[config.mk]
export PLATFORM = ihp-sg13g2
export DESIGN_NAME = mem_boot_loader
export DESIGN_NICKNAME = d
export VERILOG_FILES = /design/src/rtl/mem_boot_loader_pkg.sv /design/src/rtl/mem_boot_loader.sv
export SDC_FILE = /design/constraint.sdc
export NUM_CORES = 1
export LEC_CHECK = 0
export CAP_MARGIN = 20
export CELL_PAD_IN_SITES_DETAIL_PLACEMENT = 0
export CELL_PAD_IN_SITES_GLOBAL_PLACEMENT = 1
export CORE_ASPECT_RATIO = 1.75
export CORE_MARGIN = 20
export CORE_UTILIZATION = 35
export DETAILED_ROUTE_END_ITERATION = 12
export DONT_BUFFER_PORTS = 1
export HOLD_SLACK_MARGIN = 0.05
export PLACE_DENSITY = 0.69
export SKIP_LAST_GASP = 1
export SLEW_MARGIN = 20
export SYNTH_ARGS = -nofsm -noshare
export SYNTH_HDL_FRONTEND = slang
export SYNTH_SLANG_ARGS = --single-unit
[constraint.sdc]
create_clock -name clk -period 5.8 [get_ports clk]
set_clock_uncertainty 0.2 [all_clocks]
set_input_delay 0.58 -clock clk [delete_from_list [all_inputs] [get_ports clk]]
set_output_delay 0.58 -clock clk [all_outputs]
set_load 0.01 [all_outputs]
[src/rtl/mem_boot_loader_pkg.sv]
// Shared constants and FSM encoding for the boot-time memory loader.
package mem_boot_loader_pkg;

    localparam logic [7:0] CMD_WR_IMEM = 8'hA0;
    localparam logic [7:0] CMD_WR_DMEM = 8'hA1;
    localparam logic [7:0] CMD_GO      = 8'hA5;

    localparam logic SEL_IMEM = 1'b0;
    localparam logic SEL_DMEM = 1'b1;

    typedef enum logic [3:0] {
        ST_IDLE  = 4'd0,
        ST_ADDR0 = 4'd1,
        ST_ADDR1 = 4'd2,
        ST_LEN0  = 4'd3,
        ST_LEN1  = 4'd4,
        ST_DATA  = 4'd5,
        ST_CSUM  = 4'd6,
        ST_RUN   = 4'd7,
        ST_ERROR = 4'd8
    } state_t;

endpackage

[src/rtl/mem_boot_loader.sv]
// Byte-stream loader: writes packets into IMEM/DMEM, holds the CPU in reset until GO.
// Latency: payload byte accepted in cycle N is written in N+1; in_ready drops in RUN/ERROR.
module mem_boot_loader
    import mem_boot_loader_pkg::*;
#(
    parameter int ADDR_W = 10
) (
    input  logic              clk,
    input  logic              rst,
    input  logic              in_valid,
    input  logic [7:0]        in_data,
    output logic              in_ready,
    output logic              mem_we,
    output logic              mem_sel,
    output logic [ADDR_W-1:0] mem_addr,
    output logic [7:0]        mem_wdata,
    output logic              cpu_rst,
    output logic              done,
    output logic              err
);

    localparam logic [16:0] MEM_BYTES = 17'(1 << ADDR_W);

    state_t              state;
    logic [15:0]         addr;
    logic [7:0]          len_lo;
    logic [15:0]         remaining;
    logic [ADDR_W-1:0]   wr_ptr;
    logic [7:0]          csum;

    logic                xfer;
    logic [15:0]         len_full;
    logic [16:0]         end_addr;

    assign xfer     = in_valid && in_ready;
    assign len_full = {in_data, len_lo};
    // Range check uses the full 16-bit address so out-of-window bases are caught.
    assign end_addr = {1'b0, addr} + {1'b0, len_full};

    always_ff @(posedge clk) begin
        if (rst) begin
            state     <= ST_IDLE;
            in_ready  <= 1'b0;
            mem_we    <= 1'b0;
            mem_sel   <= SEL_IMEM;
            mem_addr  <= '0;
            mem_wdata <= '0;
            cpu_rst   <= 1'b1;
            done      <= 1'b0;
            err       <= 1'b0;
            addr      <= '0;
            len_lo    <= '0;
            remaining <= '0;
            wr_ptr    <= '0;
            csum      <= '0;
        end else begin
            mem_we   <= 1'b0;
            in_ready <= (state != ST_RUN) && (state != ST_ERROR);
            if (xfer) begin
                case (state)
                    ST_IDLE: begin
                        csum <= '0;
                        if (in_data == CMD_WR_IMEM || in_data == CMD_WR_DMEM) begin
                            mem_sel <= (in_data == CMD_WR_DMEM) ? SEL_DMEM : SEL_IMEM;
                            state   <= ST_ADDR0;
                        end else if (in_data == CMD_GO && !err) begin
                            state    <= ST_RUN;
                            in_ready <= 1'b0;
                            cpu_rst  <= 1'b0;
                            done     <= 1'b1;
                        end else begin
                            state    <= ST_ERROR;
                            in_ready <= 1'b0;
                            err      <= 1'b1;
                        end
                    end
                    ST_ADDR0: begin
                        addr[7:0] <= in_data;
                        state     <= ST_ADDR1;
                    end
                    ST_ADDR1: begin
                        addr[15:8] <= in_data;
                        state      <= ST_LEN0;
                    end
                    ST_LEN0: begin
                        len_lo <= in_data;
                        state  <= ST_LEN1;
                    end
                    ST_LEN1: begin
                        if (end_addr > MEM_BYTES) begin
                            state    <= ST_ERROR;
                            in_ready <= 1'b0;
                            err      <= 1'b1;
                        end else begin
                            wr_ptr    <= ADDR_W'(addr);
                            remaining <= len_full;
                            state     <= (len_full == 16'd0) ? ST_CSUM : ST_DATA;
                        end
                    end
                    ST_DATA: begin
                        mem_we    <= 1'b1;
                        mem_addr  <= wr_ptr;
                        mem_wdata <= in_data;
                        wr_ptr    <= wr_ptr + 1'b1;
                        csum      <= csum + in_data;
                        remaining <= remaining - 16'd1;
                        if (remaining == 16'd1)
                            state <= ST_CSUM;
                    end
                    ST_CSUM: begin
                        if (in_data == csum) begin
                            state <= ST_IDLE;
                            csum  <= '0;
                        end else begin
                            state    <= ST_ERROR;
                            in_ready <= 1'b0;
                            err      <= 1'b1;
                        end
                    end
                    default: ;
                endcase
            end
        end
    end

endmodule
==> flow_metrics.py, run 1 <==
metrics = {
    "status": {
        "outcome": "finished with violations",
        "violations": "fanout limit",
    },
    "layout": {
        "fill_cells": 2130,
        "syn_to_final_growth_pct": 7.502,
        "nNetsFinal": 920,
        "fin_area_sq_um": 12320,
        "insertedDiodeCount": 0,
        "drive_above_1_share": 0.02181,
    },
    "job": {
        "cap_violations": 0,
    },
    "global_routing": {
        "antenna_found_initial": 0,
        "grt_pass1_vias": 5655,
        "grt_use_total": 0.07248,
        "grt_pass1_wl_microns": 39650,
        "grt_start_max_net_pins": 66,
        "grt_overflow": 0,
    },
    "worst_setup_path": {
        "crit_end": "remaining[5]$_SDFFE_PP0P_",
        "cp_data_required_time_ns": 5.77,
        "critPathLaunchType": "register",
        "rr_endpoint": "remaining[5]$_SDFFE_PP0P_",
        "reg2reg_depth": 12,
        "r2r_slack_ns": 2.52,
        "startpoint": "addr[6]$_SDFFE_PP0P_",
        "cp.arrival_ns": 3.25,
        "r2r_start": "addr[6]$_SDFFE_PP0P_",
        "worstSetupEndpointType": "register",
        "worst-path-max-fanout": 8,
        "crit_type": "reg -> reg",
    },
    "clock_network": {
        "cts_buffers": 17,
        "cts_buffer_depth": 2,
        "cts-resized-gates": 0,
        "cts_tree": "done",
        "clk_pin_slew_ns": 0.03,
        "htreeDepth": 4,
        "clk_latency_ns": 0.30,
        "cts_sinks": 86,
        "post-cts-setup-buffer-count": 0,
        "hold_buffers": 0,
        "cts-root-buf": "buf_8",
    },
    "floorplanning": {
        "std_cell_rows": 62,
        "core_sq_um": 31950,
        "initial_utilization": 0.3588,
        "ios": 35,
        "nWellTaps": 0,
        "fp.dieH_microns": 279.4,
        "die_w_microns": 176.8,
        "dieArea_sq_um": 49400,
    },
    "logic_synthesis": {
        "ys_seq_area_frac": 0.3675,
        "synth.area.top_cells": "dfrbpq_1, nand2_1, a21oi_1, buf_1, o21ai_1",
        "synthCells": 854,
        "syn_area_per_cell_sq_um": 13.42,
        "synth_flop_cell": "dfrbpq_1",
        "synth_warnings": 1,
        "ys_types": 32,
        "yosysTopAreaCell": "dfrbpq_1",
        "syn_area_sq_um": 11460,
        "ys_ff_latch": 86,
        "synth_top_area_frac": 0.3675,
    },
    "place": {
        "dp.final_hpwl_microns": 20170,
        "port_buffers": 0,
        "dp_slack_ns": 2.471,
        "placed_area_sq_um": 11520,
        "place.gp.congestion": 0.4681,
    },
    "detailed_routing": {
        "metal4WireLength_microns": 1140,
        "vias": 5959,
        "avgViaCountPerCell": 6.498,
        "routedWlPerCell_microns": 28.49,
        "routed_wl_microns": 26130,
        "wl_metal2_microns": 15100,
        "wl_metal3_microns": 9888,
        "top_layer": "Metal4",
        "drtIter0Drc": 439,
        "antenna_left": 0,
        "drc": 0,
        "first_pass_iters": 4,
    },
    "power_and_ir_drop": {
        "power_density_nw_per_um2": 122.7,
        "totalPowerFinal_uw": 1512,
        "power.leakage_uw": 1.253,
        "vdd_ir_drop_max_v": 0.003215,
    },
    "sta": {
        "finalSetupViolations": 0,
        "worst_pin_slew_ns": 1.032,
        "finalHoldViolCount": 0,
        "timing.final.crit_share": 0.5648,
        "fin_hold_ws_ns": 0.09288,
        "slew_violations": 0,
        "period_needed_ns": 3.276,
        "tns_ns": 0,
        "rsz0062_at_grt": "false",
        "worst_slack_ns": 2.524,
        "drv_fanout": 1,
        "slew_headroom": 0.5886,
        "fmax_mhz": 305.3,
    },
    "worst_hold_path": {
        "hold_path_class": "reg -> reg",
    },
}
[through the flow]
step,util,cells
floorplan,-,939
global placement,0.3606,890
detailed placement,0.3606,890
CTS,0.3857,917
global route,0.3857,917
finish,0.3857,917
[logic make-up (layout without fill, tap and decap cells)]
group,count (synthesis),in the layout,share of synthesized area
compound gates,191,191,0.1704
xor+xnor,31,31,0.03925
buf+inv,123,101,0.09022
flops,86,86,0.3675
mux,13,13,0.02058
other cells,1,86,0.0006331
simple gates,409,409,0.3113
[worst min-delay path by stage]
| stage | end | slack, ns | from | depth (start not counted) |
|---|---|---|---|---|
| 2_1_floorplan | mem_addr[3]$_SDFFE_PP0P_ | 0.07 | wr_ptr[3]$_SDFFE_PP0P_ | 2 |
| 3_3_place_gp | len_lo[4]$_SDFFE_PP0P_ | 0.08 | len_lo[4]$_SDFFE_PP0P_ | 2 |
| 3_5_place_dp | len_lo[4]$_SDFFE_PP0P_ | 0.09 | len_lo[4]$_SDFFE_PP0P_ | 2 |
| 4_1_cts | len_lo[4]$_SDFFE_PP0P_ | 0.1 | len_lo[4]$_SDFFE_PP0P_ | 2 |
| 5_1_grt | len_lo[4]$_SDFFE_PP0P_ | 0.13 | len_lo[4]$_SDFFE_PP0P_ | 2 |
| 6_report | len_lo[4]$_SDFFE_PP0P_ | 0.09 | len_lo[4]$_SDFFE_PP0P_ | 2 |
[worst max-delay path, stage by stage, from the launching register on]
cell and delay [ns]:
dfrbpq_1 0.21, buf_1 0.14, xnor2_1 0.22, nor4_1 0.11, a21o_1 0.18, a221oi_1 0.33
a221oi_1 0.19, xnor2_1 0.15, nor4_2 0.32, nand4_1 0.61, buf_1 0.26, mux2_1 0.17
nand3_1 0.07
[metal layers]
layer,vias to the layer above,track usage
Metal1,3041,-
Metal2,2756,0.2079
Metal4,0,0
Metal5,-,0
Metal3,162,0.09560
[sequential cells by signal, indices dropped and copies added (netlist names)]
name and count:
addr 16, cpu_rst 1, csum 8, done 1, err 1, in_ready 1, len_lo 8, mem_addr 10
mem_sel 1, mem_wdata 8, mem_we 1, remaining 16, state 4, wr_ptr 10
[where the power goes]
part | internal, uW | switching (uW)
registers | 810 | 6.52
logic | 24.6 | 49.3
clock network | 418 | 202
[synth_stat cells, types with 15 or more instances]
library cell and instances:
nand4_1 30, nor4_1 19, a21o_1 15, a221oi_1 26
nand3_1 37, o21ai_1 46, nor3_1 24, xnor2_1 20
inv_1 35, a21oi_1 90, buf_1 68, nand2_1 145
or2_1 26, dfrbpq_1 86, and2_1 18, nor2_1 55
[placed cells by master (no fill, tap or decap)]
| cell | netlist | routed |
|---|---|---|
| nand2_1 | 145 | 145 |
| a21oi_1 | 90 | 90 |
| dfrbpq_1 | 86 | 86 |
| tiehi | 1 | 86 |
| nor2_1 | 55 | 55 |
| o21ai_1 | 46 | 46 |
| inv_1 | 35 | 45 |
| buf_1 | 68 | 39 |
| nand3_1 | 37 | 37 |
| nand4_1 | 30 | 30 |
| or2_1 | 26 | 26 |
| a221oi_1 | 26 | 26 |
| nor3_1 | 24 | 24 |
| xnor2_1 | 20 | 20 |
| nor4_1 | 19 | 19 |
| and2_1 | 18 | 18 |
| buf_16 | 0 | 16 |
| a21o_1 | 15 | 15 |
| nand2b_1 | 14 | 14 |
| a22oi_1 | 14 | 14 |
| mux2_1 | 13 | 13 |
| xor2_1 | 11 | 11 |
| nand3b_1 | 11 | 11 |
| nor2b_1 | 9 | 9 |
| or3_1 | 7 | 7 |
| and3_1 | 5 | 5 |
| or4_1 | 3 | 3 |
| and4_1 | 3 | 3 |
| nor2_2 | 2 | 2 |
| nor4_2 | 1 | 1 |
| buf_8 | 9 | 1 |
[final cells by class]
class                      count  area, sq um  area share
clock buffer                  17        749.3     0.06081
clock inverter                10        54.43    0.004417
inverter                      35        190.5     0.01546
multi-input combinational    644         6209      0.5038
sequential                    86         4213      0.3419
tie                           86        624.2     0.05065
timing repair buffer          39        283.0     0.02297
No activity file was read; power rests on OpenSTA's default activity.
==> inputs of run 2 (changes only) <==
--- a/config.mk
+++ b/config.mk
@@ -14,7 +14,7 @@
 export DETAILED_ROUTE_END_ITERATION = 12
 export DONT_BUFFER_PORTS = 1
 export HOLD_SLACK_MARGIN = 0.05
-export PLACE_DENSITY = 0.69
+export PLACE_DENSITY = 0.71
 export SKIP_LAST_GASP = 1
 export SLEW_MARGIN = 20
 export SYNTH_ARGS = -nofsm -noshare
==> constraint.sdc (replaced) <==
create_clock -name clk -period 2.7 [get_ports clk]
set_clock_uncertainty 0.2 [all_clocks]
set_input_delay 0.27 -clock clk [delete_from_list [all_inputs] [get_ports clk]]
set_output_delay 0.27 -clock clk [all_outputs]
set_load 0.01 [all_outputs]
==> run 2 against run 1 <==
- the flow still finishes with violations (fanout limit)
- final cell count up 5.2%
- critical path depth up 2
- critical path type unchanged
- highest routed layer is now Metal5
- core utilization grew 1.5 points
- flip-flop and latch count is the same
- hold slack got worse by 0.025 ns
- critical endpoint is now remaining[15]$_SDFFE_PP0P_
==> flow_metrics.py, run 2 (synthesis results as in run 1) <==
metrics = {
    "sta": {
        "fin_hold_ws_ns": 0.06760,
        "slew_violations": 0,
        "drv_fanout": 1,
        "timing.final.crit_share": 0.9347,
        "fmax_mhz": 396.3,
        "worst_pin_slew_ns": 0.7128,
        "period_needed_ns": 2.524,
        "rsz0062_at_grt": "true",
        "finalHoldViolCount": 0,
        "slew_headroom": 0.7157,
        "finalSetupViolations": 0,
    },
    "clock_network": {
        "cts_sinks": 86,
        "cts_tree": "done",
        "clk_latency_ns": 0.31,
        "cts_buffers": 17,
        "clk_pin_slew_ns": 0.03,
        "cts-root-buf": "buf_8",
        "cts_buffer_depth": 2,
        "htreeDepth": 4,
        "cts-resized-gates": 0,
    },
    "floorplanning": {
        "initial_utilization": 0.3588,
        "nWellTaps": 0,
        "ios": 35,
        "dieArea_sq_um": 49400,
        "core_sq_um": 31950,
        "std_cell_rows": 62,
        "die_w_microns": 176.8,
        "fp.dieH_microns": 279.4,
    },
    "layout": {
        "layout_common_cells": "nand2_1, a21oi_1, dfrbpq_1, tiehi, buf_1",
        "nNetsFinal": 968,
        "multi_input_area_sq_um": 6209,
        "insertedDiodeCount": 0,
        "fin_cells": 965,
        "largestRegisters": "addr: 16 flops, remaining: 16 flops",
        "drive_above_1_share": 0.02902,
        "final_common_cell": "nand2_1",
        "seq_area_sq_um": 4213,
        "fill_cells": 2117,
        "fin_area_sq_um": 12800,
        "syn_to_final_growth_pct": 11.63,
    },
    "status": {
        "outcome": "finished with violations",
        "violations": "fanout limit",
    },
    "worst_setup_path": {
        "slowest_delay_ns": 0.23,
        "crit_family": "simple AND/OR/NAND/NOR gates",
        "critPathLaunchType": "register",
        "worstSetupEndpointType": "register",
        "cp_data_required_time_ns": 2.67,
        "r2r_slack_ns": 0.18,
        "reg2reg_depth": 14,
        "crit_type": "reg -> reg",
        "r2r_start": "len_lo[6]$_SDFFE_PP0P_",
        "crit_slowest_cell": "dfrbpq_1",
        "cp.arrival_ns": 2.50,
        "path_cells": "xnor2_1 -> nor4_1 -> a21o_1 -> a221oi_1 -> buf_2 -> a221oi_1 -> xnor2_1 -> nor4_2 -> buf_2 -> nand4_1 -> buf_2 -> buf_1 -> nand4_1 -> nand4_1",
        "rr_endpoint": "remaining[15]$_SDFFE_PP0P_",
        "worst-path-max-fanout": 8,
        "crit_buf_inv": 4,
    },
    "detailed_routing": {
        "first_pass_iters": 5,
        "wl_metal2_microns": 16360,
        "avgViaCountPerCell": 6.626,
        "top_layer": "Metal5",
        "vias": 6394,
        "routed_wl_microns": 29220,
        "metal4WireLength_microns": 2427,
        "wl_metal3_microns": 10420,
        "drc": 0,
        "routedWlPerCell_microns": 30.28,
        "antenna_left": 0,
        "drtIter0Drc": 524,
    },
    "global_routing": {
        "grt_start_max_net_pins": 65,
        "grt_overflow": 0,
        "grt_use_total": 0.07982,
        "grt_pass1_vias": 5680,
        "grt_pass1_wl_microns": 42610,
        "antenna_found_initial": 1,
    },
    "worst_hold_path": {
        "whs_path_depth": 5,
        "holdPathEnd": "csum[3]$_SDFFE_PP0P_",
        "hp-start": "in_data[2]",
        "hold_path_class": "in -> reg",
    },
    "place": {
        "dp.final_hpwl_microns": 20610,
        "placed_area_sq_um": 11690,
        "place.gp.congestion": 0.4682,
        "port_buffers": 0,
        "place_inst": 911,
    },
    "power_and_ir_drop": {
        "vdd_ir_drop_max_v": 0.005564,
        "power_density_nw_per_um2": 257.9,
        "power.leakage_uw": 1.229,
    },
    "job": {
        "cap_violations": 0,
    },
}
-- run 2: cell count changes in the layout (fill, tap and decap cells not counted) --
cell / delta
buf_4: +2
buf_1: +29
buf_2: +6
dlygate4sd3_1: +11
-- run 2: worst min-delay path: stages --
cell,delay (ns)
nor2_1,0.02
a21oi_1,0.05
xor2_1,0.09
a22oi_1,0.06
nor2_1,0.04
-- run 2: cell type report --
class / instances / area share
clock buffer: 17 / 0.05856
clock inverter: 10 / 0.004253
inverter: 35 / 0.01489
multi-input combinational: 644 / 0.4852
sequential: 86 / 0.3292
tie: 86 / 0.04877
timing repair buffer: 87 / 0.05912
-- run 2: metal layers --
layer,GRT usage,vias to the layer above
Metal2,0.2382,2946
Metal4,0.003038,2
Metal1,-,3155
Metal3,0.09582,291
Metal5,0,-
-- run 2: per-stage QoR --
stage	TNS, ns	power [uW]	worst slack (ns)	utilization
after floorplan	0	1913	0.3569	-
after global placement	0	1929	0.1325	0.3658
after detailed placement	0	1928	0.07648	0.3658
after CTS	0	3322	0.03481	0.3966
after global routing	-0.04815	3400	-0.02410	0.4006
final	0	3300	0.1764	0.4006
-- run 2: how the worst max path moves through the flow --
stage / from / end / depth (start not counted)
CTS: addr[4]$_SDFFE_PP0P_ / remaining[1]$_SDFFE_PP0P_ / 10
global placement: len_lo[5]$_SDFFE_PP0P_ / remaining[15]$_SDFFE_PP0P_ / 12
detailed placement: addr[4]$_SDFFE_PP0P_ / remaining[7]$_SDFFE_PP0P_ / 10
finish: len_lo[6]$_SDFFE_PP0P_ / remaining[15]$_SDFFE_PP0P_ / 14
global route: addr[4]$_SDFFE_PP0P_ / remaining[15]$_SDFFE_PP0P_ / 14
floorplan: in_data[0] / wr_ptr[6]$_SDFFE_PP0P_ / 14
-- run 2: power by group --
part           internal [uW]  switching (uW)
logic                   65.0             134
registers               1740            14.2
clock network            899             447
total                   2700             595
-- run 2: what timing repair did --
item | CTS | global route
hold buffers | 11 | 0
hold endpoints to repair | 69 | 0
setup buffers | 0 | 5
setup endpoints to repair | 0 | 30
